--- config.mk ---
export PLATFORM = asap7
export DESIGN_NAME = c_align_buffer
export DESIGN_NICKNAME = d
export VERILOG_FILES = /design/src/rtl/c_align_buffer.sv
export SDC_FILE = /design/constraint.sdc
export NUM_CORES = 1
export LEC_CHECK = 0
export BUFFER_PORTS_ARGS = -buffer_cell BUFx2_ASAP7_75t_R
export CAP_MARGIN = 20
export CORE_ASPECT_RATIO = 0.75
export CORE_MARGIN = 2
export CORE_UTILIZATION = 65
export CORNER = TC
export DETAILED_ROUTE_END_ITERATION = 10
export PLACE_DENSITY = 0.88
export RECOVER_POWER = 25
export SLEW_MARGIN = 20
export SYNTH_ARGS = -nofsm -noshare
export SYNTH_HDL_FRONTEND = slang
export SYNTH_SLANG_ARGS = --single-unit
--- constraint.sdc ---
# times in ps, capacitances in fF
create_clock -name clk -period 1140 [get_ports clk]
set_input_delay 57 -clock clk [delete_from_list [all_inputs] [get_ports clk]]
set_output_delay 57 -clock clk [all_outputs]
set_load 1 [all_outputs]
--- src/rtl/c_align_buffer.sv ---
// c_align_buffer: fetch-side instruction realignment buffer for RV32IC.
// Fetch words of FETCH_HW halfwords go into a circular halfword queue; the
// head is decoded as a 16-bit compressed or 32-bit instruction and issued
// with its PC under valid/ready handshakes. A redirect (flush_i) empties the
// queue and restarts at flush_pc_i, skipping the halfwords of the first fetch
// word that lie below the target.
// Optional feature macro: C_ALIGN_PERF_EN adds issued-instruction counters.
module c_align_buffer #(
  parameter int          FETCH_HW = 2,
  parameter int          DEPTH_HW = 8,
  parameter logic [31:0] RESET_PC = 32'h0000_0000
) (
  input  logic                    clk,
  input  logic                    reset_i,
  input  logic                    flush_i,
  input  logic [31:0]             flush_pc_i,
  input  logic                    fetch_valid_i,
  output logic                    fetch_ready_o,
  input  logic [16*FETCH_HW-1:0]  fetch_data_i,
  output logic                    instr_valid_o,
  input  logic                    instr_ready_i,
  output logic [31:0]             instr_o,
  output logic [31:0]             instr_pc_o,
  output logic                    instr_compressed_o
`ifdef C_ALIGN_PERF_EN
  ,
  output logic [31:0]             perf_c_cnt_o,
  output logic [31:0]             perf_i_cnt_o
`endif
);

  localparam int PTR_W  = $clog2(DEPTH_HW);
  localparam int CNT_W  = PTR_W + 1;
  localparam int SKIP_W = (FETCH_HW > 1) ? $clog2(FETCH_HW) : 1;

  localparam logic [CNT_W-1:0] FETCH_CNT = CNT_W'(FETCH_HW);
  localparam logic [CNT_W-1:0] DEPTH_CNT = CNT_W'(DEPTH_HW);

  logic [15:0]       mem_q [DEPTH_HW];
  logic [PTR_W-1:0]  rd_ptr_q, rd_ptr_d;
  logic [PTR_W-1:0]  wr_ptr_q, wr_ptr_d;
  logic [CNT_W-1:0]  count_q, count_d;
  logic [31:0]       pc_q, pc_d;
  logic [SKIP_W-1:0] skip_q, skip_d;

  logic [PTR_W-1:0]  rd_ptr_p1;
  logic [15:0]       hw0, hw1;
  logic              is_c;
  logic              push, pop;
  logic [CNT_W-1:0]  push_n, pop_n;
  logic [FETCH_HW-1:0] wr_en;
  logic [PTR_W-1:0]  wr_idx [FETCH_HW];

  // Head decode: the two oldest halfwords, with wrap, form the candidate instruction.
  always_comb begin
    rd_ptr_p1          = rd_ptr_q + 1'b1;
    hw0                = mem_q[rd_ptr_q];
    hw1                = mem_q[rd_ptr_p1];
    is_c               = (hw0[1:0] != 2'b11);
    instr_compressed_o = is_c;
    instr_o            = is_c ? {16'h0000, hw0} : {hw1, hw0};
    instr_pc_o         = pc_q;
    instr_valid_o      = !flush_i && (is_c ? (count_q >= CNT_W'(1)) : (count_q >= CNT_W'(2)));
    fetch_ready_o      = (DEPTH_CNT - count_q) >= FETCH_CNT;
  end

  // Handshakes and the number of halfwords entering and leaving this cycle.
  always_comb begin
    push   = fetch_valid_i && fetch_ready_o && !flush_i;
    pop    = instr_valid_o && instr_ready_i;
    push_n = push ? (FETCH_CNT - CNT_W'(skip_q)) : '0;
    pop_n  = pop ? (is_c ? CNT_W'(1) : CNT_W'(2)) : '0;
  end

  // Per-halfword write enables: halfwords below skip_q are dropped and the rest
  // are packed contiguously from wr_ptr upward.
  always_comb begin
    for (int i = 0; i < FETCH_HW; i++) begin
      wr_en[i]  = push && (i >= int'(skip_q));
      wr_idx[i] = wr_ptr_q + PTR_W'(i) - PTR_W'(skip_q);
    end
  end

  // Next-state for pointers, occupancy, PC and skip; flush overrides push and pop.
  always_comb begin
    // NOTE: every variable gets its hold value first so no path leaves it unassigned (no latch).
    rd_ptr_d = rd_ptr_q;
    wr_ptr_d = wr_ptr_q;
    count_d  = count_q;
    pc_d     = pc_q;
    skip_d   = skip_q;
    if (flush_i) begin
      rd_ptr_d = '0;
      wr_ptr_d = '0;
      count_d  = '0;
      pc_d     = flush_pc_i & 32'hFFFF_FFFE;
      skip_d   = flush_pc_i[SKIP_W:1];
    end else begin
      count_d  = count_q + push_n - pop_n;
      wr_ptr_d = wr_ptr_q + push_n[PTR_W-1:0];
      rd_ptr_d = rd_ptr_q + pop_n[PTR_W-1:0];
      if (pop) begin
        pc_d = pc_q + (is_c ? 32'd2 : 32'd4);
      end
      if (push) begin
        skip_d = '0;
      end
    end
  end

  // Control state registers.
  always_ff @(posedge clk or posedge reset_i) begin
    // NOTE: sequential state uses non-blocking assignments so all registers update together.
    if (reset_i) begin
      rd_ptr_q <= '0;
      wr_ptr_q <= '0;
      count_q  <= '0;
      pc_q     <= RESET_PC;
      skip_q   <= '0;
    end else begin
      rd_ptr_q <= rd_ptr_d;
      wr_ptr_q <= wr_ptr_d;
      count_q  <= count_d;
      pc_q     <= pc_d;
      skip_q   <= skip_d;
    end
  end

  // Halfword storage.
  always_ff @(posedge clk or posedge reset_i) begin
    // NOTE: the storage is reset so the head decodes to a defined value (instr_o 0, compressed) out of reset.
    if (reset_i) begin
      for (int i = 0; i < DEPTH_HW; i++) begin
        mem_q[i] <= '0;
      end
    end else begin
      for (int i = 0; i < FETCH_HW; i++) begin
        if (wr_en[i]) begin
          mem_q[wr_idx[i]] <= fetch_data_i[16*i +: 16];
        end
      end
    end
  end

`ifdef C_ALIGN_PERF_EN
  logic [31:0] perf_c_q, perf_i_q;

  // Issued-instruction counters by type; cleared by reset only, never by flush.
  always_ff @(posedge clk or posedge reset_i) begin
    if (reset_i) begin
      perf_c_q <= '0;
      perf_i_q <= '0;
    end else if (pop) begin
      if (is_c) perf_c_q <= perf_c_q + 32'd1;
      else      perf_i_q <= perf_i_q + 32'd1;
    end
  end

  assign perf_c_cnt_o = perf_c_q;
  assign perf_i_cnt_o = perf_i_q;
`else
  // Performance counters are not built in this configuration.
`endif

endmodule

==> flow_summary.toml, run 1 <==
[route]
ant_nets = 0
drtIter0Drc = 665
first_pass_iters = 5
drc = 0
drt-wirelength-per-cell_um = 2.73
via_count = 14900
wl_mm = 4.73
avgViaCountPerCell = 8.64

[power]
p_per_area_nw_per_um2 = 5240
design_power_total_uw = 1050
leakage_uw = 0.146
peakVddDrop_uv = 1860

[global_routing]
grt_use_total_pct = 12.9
grt-ovfl-total = 0
grt_max_degree = 106
grt_pass1_wl_mm = 7.08
grt_pass1_vias = 12600

[layout]
fin_cells = 1729
multi_input_area_um2 = 99.4
design_area_um2 = 200
final_nets = 1683
drive_above_1_share_pct = 34.5
nFillCells = 1349
antenna_cells = 0
fin_util_pct = 74.3
regArea_um2 = 64.4
syn2layout_area_growth_pct = 10.6

[sta]
hold_viol = 0
timing_worst_slew_pin_value_ps = 508
rsz0062_at_grt = "false"
tns_ps = 0
finalClockSkew_ps = 7.01
finalMaxSlewViolations = 96
min_period_ps = 672
finalSetupViolCount = 0
clock.fmax_mhz = 1490
post-route-period-util_pct = 58.9
slew_headroom_pct = -58.7

[logic_synthesis]
yosys-top-cells-area = "DFFASRHQNx1 36%, OA211x2 7.2%, NAND2x1 6.2%, OA21x2 4.9%, AO21x1 4.7%"
synth.avg_cell_area_um2 = 0.132
synth.top_cell.area_share_pct = 35.7
synth.top_cells.by_count = "170 x DFFASRHQNx1, 132 x INVx1, 129 x NAND2x1, 116 x BUFx2, 111 x OA211x2"
async_flop_share_pct = 100
yosysTopAreaCell = "DFFASRHQNx1"
ys.flop_type = "DFFASRHQNx1"
synth_seq_cells = 170
ys_seq_area_share_pct = 35.7
synthCells = 1372
synth.most_common_cell = "DFFASRHQNx1"
synth_area_um2 = 181
ys_warn_count = 1
synth_cell_types = 49

[clock_tree]
root_buffer = "BUFx4"
htree_levels = 4
cts.repair.resized = 0
cts_inserted_buffers = 17
cts_tree = "built"
clkLatencyLatePin_ps = 89
cts.sinks = 170
path_clk_slew_ps = 18
clk_path_buf_depth = 2

[floorplanning]
fp.dieH_um = 18.4
coreArea_um2 = 269
io_pins = 136
die_x_um = 23.3
core.rowCount = 52
die_area_um2 = 429
start_util_pct = 67.1

[run_status]
failed_checks = "slew limit"
status = "complete, but fails checks"

[worst_setup_path]
arrival_ps = 738
crit_fanout = 36
cp.required_ps = 1207
slowest_delay_ps = 107
path_buf_inv = 3
startpoint_type = "flip-flop"
worstSetupPathType = "reg2reg"
critPathTopFamily = "adder cells"
crit_slowest_cell = "FAx1"
endpoint_kind = "flip-flop"
crit_chain = "BUFx3, INVx4, OA211x2, AO21x1, OA211x2, AND2x4, INVx3, OR2x2, FAx1, FAx1, XNOR2x2, XNOR2x2, AND2x2"

[place]
place_hpwl_mm = 3.08
post-place-cells = 1651
routabilityCongestion = 0.593
postPlaceCellArea_um2 = 191
port-buffer-count = 133

[worst_hold_path]
hp-class = "in2reg"

[run]
maxCapViolations = 0
[flip-flops by register name (all words and copies together), names as in the netlist]
name        count
count_q         4
wr_ptr_q        3
instr_pc_o     31
rd_ptr_q        3
skip_q          1
mem_q         128
[logic make-up after synthesis]
kind of cell	share of synthesized area, %
AOI/OAI and AO/OA	33.1
xor gates and xnor gates	1.15
adders and majority gates	0.226
buffers and inverters	9.27
DFF	35.7
other	0.0484
and+or+nand+nor	20.5
[area by class of cell]
cell class	instances	area share (%)
multi-input cells	927	49.7
tie cells	171	3.74
well taps	104	1.52
clock inverters	8	0.350
inverters	135	3.00
repair buffers	190	7.17
flip-flops and latches	170	32.2
clock buffers	24	2.26
[what timing repair did]
| action | 4_1_cts | 5_1_grt |
|---|---|---|
| hold buffers | 21 | 20 |
| setup buffers | 0 | 0 |
| hold endpoints to repair | 22 | 56 |
[where the power goes]
part	total, uW	leakage [uW]	switching, uW	internal (uW)
clock network	154	0.00742	70.2	83.7
registers	349	0.0315	72.2	277
logic	546	0.107	252	294
[cell usage in the layout (no fill, tap or decap), types with 14 or more instances in the layout]
cell type / n
OA21x2: 87
AND2x2: 76
AO21x1: 97
NAND2x1: 129
NOR2x1: 64
BUFx10: 17
INVx1: 131
OAI22x1: 34
OR4x1: 15
DFFASRHQNx1: 170
OA211x2: 111
OR2x2: 14
BUFx2: 177
TIEHIx1: 170
AND3x1: 29
AO221x1: 58
AOI21x1: 70
OR3x1: 31
AND4x1: 22
[worst paths after layout]
kind | start | slack [ps] | cells after the start | endpoint
hold / removal | fetch_data_i[1] | 4 | 3 | mem_q[33]$_DFFE_PP0P_
max in group asynchronous | reset_i | 750 | 5 | mem_q[83]$_DFFE_PP0P_
hold reg to reg | mem_q[106]$_DFFE_PP0P_ | 57 | 1 | mem_q[106]$_DFFE_PP0P_
setup / recovery | rd_ptr_q[2]$_DFF_PP0_ | 468 | 13 | count_q[2]$_DFF_PP0_
min in group asynchronous | reset_i | 82 | 4 | instr_pc_o[26]$_DFFE_PP0P_
setup reg to reg | rd_ptr_q[2]$_DFF_PP0_ | 468 | 13 | count_q[2]$_DFF_PP0_
[routing by layer]
metal | vias up | routed length, um | global-route usage (%)
M7 | - | 0 | 0.0395
M6 | 0 | 2 | 0
M5 | 4 | 178 | 3.19
M4 | 182 | 954 | 4.53
M3 | 1666 | 2220 | 24.6
M2 | 7901 | 1380 | 30.9
M1 | 5181 | - | -
[through the flow]
step	hold WS, ps	worst slack (ps)
3_5_place_dp	57.1	482
5_1_grt	0.197	456
2_1_floorplan	54.8	615
3_3_place_gp	56.5	494
4_1_cts	0.319	474
6_report	4.19	468
[tightest hold or removal path: cells and delay by family]
kind / cells / cell delay, ps
AOI/OAI and AO/OA: 2 / 24
buffers and inverters: 1 / 24
No activity file was read; power rests on OpenSTA's default activity.
==> inputs of run 2 (changes only) <==
- ABC_AREA: not set -> 1
- CORE_UTILIZATION: 65 -> 60
- PLACE_DENSITY: 0.88 -> 0.83
- clock period: 1140 -> 691 ps (I/O delays scaled with it)
==> run 2 against run 1 <==
Effect of this change: the flow finishes with violations (capacitance limit, slew limit); critical path depth grew 2; sequential share of layout area increased by 0.25 points; non-clock buffer count grew 111; critical path type unchanged; wire length is 1.3% higher.
==> flow_summary.toml, run 2 <==
[route]
avgViaCountPerCell = 8.36
ant_nets = 0
drtIter0Drc = 654
drt-wirelength-per-cell_um = 2.73
wl_mm = 4.79
drc = 0
first_pass_iters = 4
via_count = 14600

[worst_setup_path]
reg2reg_depth = 15
path_buf_inv = 3
crit_chain = "BUFx6f, NOR2x1, INVx1, AOI21x1, OAI21x1, NAND2x2, AO21x1, AOI21x1, NAND2x2, INVx2, NAND2x1, FAx1, FAx1, AO21x1, AND3x1"
cp.required_ps = 762
endpoint_kind = "flip-flop"
crit_slowest_cell = "DFFASRHQNx1"
slowest_delay_ps = 100
worstSetupPathType = "reg2reg"
cp_num_cells = 15
arrival_ps = 699
startpoint_type = "flip-flop"
critPathTopFamily = "simple AND/OR/NAND/NOR gates"
crit_fanout = 18

[logic_synthesis]
synth_cell_types = 41
async_flop_share_pct = 100
yosys-top-cells-area = "DFFASRHQNx1 38%, AO221x1 11%, AO22x1 8.5%, AND2x2 5.9%, INVx1 5.3%"
ys.flop_type = "DFFASRHQNx1"
ys_seq_area_share_pct = 38.4
synth_seq_cells = 170
synth.top_cells.by_count = "204 x INVx1, 170 x DFFASRHQNx1, 131 x AO221x1, 114 x AND2x2, 109 x AO22x1"
yosysTopAreaCell = "DFFASRHQNx1"
ys_warn_count = 1
synth.avg_cell_area_um2 = 0.137
synth.most_common_cell = "INVx1"
synthCells = 1224
synth_area_um2 = 168
synth.top_cell.area_share_pct = 38.4

[clock_tree]
cts_inserted_buffers = 17
cts_hold_buf = 144
post_cts.repair.setup_buffers = 0
cts.repair.resized = 0
cts.sinks = 170
path_clk_slew_ps = 16
root_buffer = "BUFx4"
htree_levels = 4
cts_tree = "built"
clk_path_buf_depth = 2
clkLatencyLatePin_ps = 88

[global_routing]
grt-ovfl-total = 0
grt_max_degree = 70
grt_pass1_wl_mm = 7.20
grt_use_total_pct = 13.2
grt_pass1_vias = 12900

[sta]
tns_ps = 0
clock.fmax_mhz = 1590
min_period_ps = 628
post-route-period-util_pct = 90.9
timing_worst_slew_pin_value_ps = 618
hold_viol = 0
finalClockSkew_ps = 6.22
finalSetupViolCount = 0
finalMaxSlewViolations = 70
holdWs_ps = 2.32
slew_headroom_pct = -93.0
rsz0062_at_grt = "false"

[run_status]
failed_checks = "capacitance limit, slew limit"
status = "complete, but fails checks"

[floorplanning]
fp.dieH_um = 18.5
io_pins = 136
core.rowCount = 53
start_util_pct = 60.9
die_area_um2 = 430
coreArea_um2 = 275
die_x_um = 23.3

[worst_hold_path]
hp-class = "in2reg"
hold_path_depth = 5

[layout]
drive_above_1_share_pct = 32.1
top_register = "mem_q"
fin_util_pct = 72.1
final_common_cell = "BUFx2"
largest_reg_flops = 128
syn2layout_area_growth_pct = 18.4
final_nets = 1707
layout_common_cells = "287 x BUFx2, 204 x INVx1, 170 x DFFASRHQNx1, 170 x TIEHIx1, 131 x AO221x1"
antenna_cells = 0

[place]
routabilityCongestion = 0.593
port-buffer-count = 133
place_hpwl_mm = 2.93

[power]
peakVddDrop_uv = 2750
leakage_uw = 0.139
p_per_area_nw_per_um2 = 6490

[run]
maxCapViolations = 1
run 2: final cells by class:
class	instances	area (um^2)
Multi-Input combinational cell	766	87.3
Tap cell	106	3.09
Tie cell	171	7.48
Clock inverter	9	0.846
Timing Repair Buffer	301	22.2
Fill cell	1420	76.7
Sequential cell	170	64.4
Inverter	209	9.21
Clock buffer	20	3.79
run 2: cell families after synthesis:
group                    Yosys count  share of synthesized area [%]
buffers and inverters            286                           9.39
other                              2                         0.0522
AND/OR/NAND/NOR                  306                           17.3
flip-flops                       170                           38.4
XOR/XNOR                          12                           1.15
AO/OA/AOI/OAI                    446                           33.4
adder cells (fa/ha/maj)            2                          0.244
run 2: power breakdown:
part | switching [uW] | leakage, uW | internal (uW)
registers | 60.9 | 0.0275 | 401
logic | 325 | 0.105 | 264
clock network | 117 | 0.00660 | 119
total | 503 | 0.139 | 784
run 2: metrics by stage:
stage	power, uW	std cells	instance area, um^2	setup WS (ps)
3_5_place_dp	1020	1572	183	66.7
4_1_cts	1270	1745	198	66.8
6_report	1290	1752	198	62.8
2_1_floorplan	909	1393	175	193
5_1_grt	1320	1752	198	38.9
3_3_place_gp	1010	1572	183	77.9
run 2: worst min-delay path, delay by kind of cell:
| family | cells | cell delay [ps] |
|---|---|---|
| buffers and inverters | 2 | 31 |
| and+or+nand+nor | 3 | 37 |
run 2: layer usage:
layer	global-route usage (%)	wire length (um)	part of all wire [%]
M2	30.7	1380	29
M3	26.1	2300	48
M4	4.79	920	19
M5	2.98	180	3.8
M6	0	6	0.13
M7	0	0	0
run 2: worst paths after layout:
kind                                        start                          to  slack [ps]
setup / recovery            rd_ptr_q[0]$_DFF_PP0_        count_q[2]$_DFF_PP0_          63
hold / removal                      instr_ready_i       rd_ptr_q[0]$_DFF_PP0_           2
setup reg to reg            rd_ptr_q[0]$_DFF_PP0_        count_q[2]$_DFF_PP0_          63
hold reg to reg            mem_q[101]$_DFFE_PP0P_      mem_q[101]$_DFFE_PP0P_          56
max in group asynchronous                 reset_i       mem_q[11]$_DFFE_PP0P_         246
min in group asynchronous                 reset_i  instr_pc_o[10]$_DFFE_PP0P_         146
==> inputs of run 3 (changes only) <==
- CORE_UTILIZATION: 60 -> 65
- PLACE_DENSITY: 0.83 -> 0.88
- clock period: 691 -> 740 ps (I/O delays scaled with it)
==> run 3 against run 2 <==
Effect of this change: the run still ends with capacitance limit, slew limit unresolved; cell count fell by 3.5%; worst hold slack lost 0.83 ps; first-iteration DRC count fell by 18%; flip-flop and latch count unchanged; combinational power fell by 9.7%; sequential share of layout area grew 0.54 points; clock power barely moved; wire length fell by 2.9%; setup slack got worse by 25 ps; via count fell by 1.2%; die area down 6.2%; critical endpoint unchanged.
==> flow_summary.toml, run 3 (synthesis results as in run 2) <==
[clock_tree]
clk_path_buf_depth = 2
clkLatencyLatePin_ps = 88
cts.sinks = 170
cts_tree = "built"
cts_inserted_buffers = 17
path_clk_slew_ps = 18
root_buffer = "BUFx4"
htree_levels = 4
cts.repair.resized = 0

[worst_setup_path]
crit_slowest_cell = "FAx1"
arrival_ps = 768
crit_chain = "BUFx3, INVx2, NAND2x1, AOI21x1, OAI21x1, NAND2x2, AO21x1, AOI21x1, NAND2x2, INVx2, NAND2x1, FAx1, FAx1, AO21x1, AND3x1"
cp.required_ps = 806
worstSetupPathType = "reg2reg"
startpoint_type = "flip-flop"
endpoint_kind = "flip-flop"
crit_fanout = 20
slowest_delay_ps = 104

[layout]
syn2layout_area_growth_pct = 16.4
layout_common_cells = "233 x BUFx2, 204 x INVx1, 170 x DFFASRHQNx1, 170 x TIEHIx1, 131 x AO221x1"
antenna_cells = 0
final_common_cell = "BUFx2"
nFillCells = 1177
drive_above_1_share_pct = 29.7
final_nets = 1648
largest_reg_flops = 128
top_register = "mem_q"

[power]
p_per_area_nw_per_um2 = 6140
peakVddDrop_uv = 2440
leakage_uw = 0.136

[global_routing]
grt_pass1_vias = 12400
grt_max_degree = 122
grt-ovfl-total = 0
grt_use_total_pct = 13.3
grt_pass1_wl_mm = 6.89

[route]
avgViaCountPerCell = 8.56
ant_nets = 0
drc = 0
drtIter0Drc = 534
drt-wirelength-per-cell_um = 2.75
via_count = 14500
first_pass_iters = 4
wl_mm = 4.65

[floorplanning]
start_util_pct = 67.2
coreArea_um2 = 249
io_pins = 136
fp.dieH_um = 17.9
core.rowCount = 50
die_x_um = 22.5
die_area_um2 = 404

[sta]
finalClockSkew_ps = 6.37
rsz0062_at_grt = "false"
finalMaxSlewViolations = 51
min_period_ps = 702
slew_headroom_pct = -40.1
post-route-period-util_pct = 94.9
hold_viol = 0
timing_worst_slew_pin_value_ps = 448
timing.final.ws_setup_ps = 37.7
clock.fmax_mhz = 1420
finalSetupViolCount = 0
tns_ps = 0

[run_status]
failed_checks = "capacitance limit, slew limit"
status = "complete, but fails checks"

[worst_hold_path]
hp-class = "in2reg"

[place]
routabilityCongestion = 0.595
place_worst_setup_slack_ps = 51.2
place_hpwl_mm = 2.90
port-buffer-count = 133

[run]
maxCapViolations = 1
==> run 3: power by group <==
part | switching, uW | internal [uW] | leakage (uW)
Combinational | 299 | 233 | 0.101
Sequential | 55.3 | 374 | 0.0275
Clock | 112 | 125 | 0.00744
Total | 466 | 732 | 0.136
==> run 3: critical path, delay by kind of cell (launching register included) <==
kind	cells	cell delay (ps)
fa+ha+maj	2	163
buf+inv	3	152
simple gates	5	182
compound gates	5	110
flops	1	62
==> run 3: path summary, 6_finish.rpt <==
path	startpoint	to	slack, ps	depth (start not counted)
worst max-delay path	rd_ptr_q[0]$_DFF_PP0_	count_q[2]$_DFF_PP0_	38	15
worst min-delay path	fetch_data_i[25]	mem_q[105]$_DFFE_PP0P_	1	4
worst max register to register	rd_ptr_q[0]$_DFF_PP0_	count_q[2]$_DFF_PP0_	38	15
worst min register to register	mem_q[99]$_DFFE_PP0P_	mem_q[99]$_DFFE_PP0P_	56	1
max in group asynchronous	reset_i	mem_q[99]$_DFFE_PP0P_	259	7
min in group asynchronous	reset_i	instr_pc_o[9]$_DFFE_PP0P_	94	4
==> run 3: per-stage QoR <==
step,instance area (um^2),util [%],std cells,total power [uW],hold WS (ps)
5_1_grt,195,78.3,1690,1230,0.244
3_5_place_dp,182,73.1,1560,945,56.5
6_report,195,78.3,1690,1200,1.49
2_1_floorplan,175,-,1393,849,41.5
4_1_cts,194,77.8,1678,1190,0.0344
3_3_place_gp,182,73.1,1560,935,55.9
==> run 3: cell type report <==
type                    instances  area, um^2  share of cell area, %
multi-input cells             766        87.3                   44.7
flip-flops and latches        170        64.4                   33.0
clock buffers                  23        4.27                   2.19
well taps                     100        2.92                   1.49
clock inverters                 9        1.36                  0.695
repair buffers                242        18.2                   9.30
inverters                     209        9.21                   4.72
tie cells                     171        7.48                   3.83
==> run 3: per-layer routing <==
layer  GRT usage, %  vias up  wire (um)
M3             27.3     1815       2280
M5             2.52        8        142
M4             4.71      203        916
M2             30.4     7573       1310
M1                -     4873          -
M6                0        0          5
M7                0        -          0
==> run 3: repair_timing <==
item,4_1_cts,5_1_grt
setup buffers,0,0
hold buffers,86,10
endpoints found under the hold margin,208,23
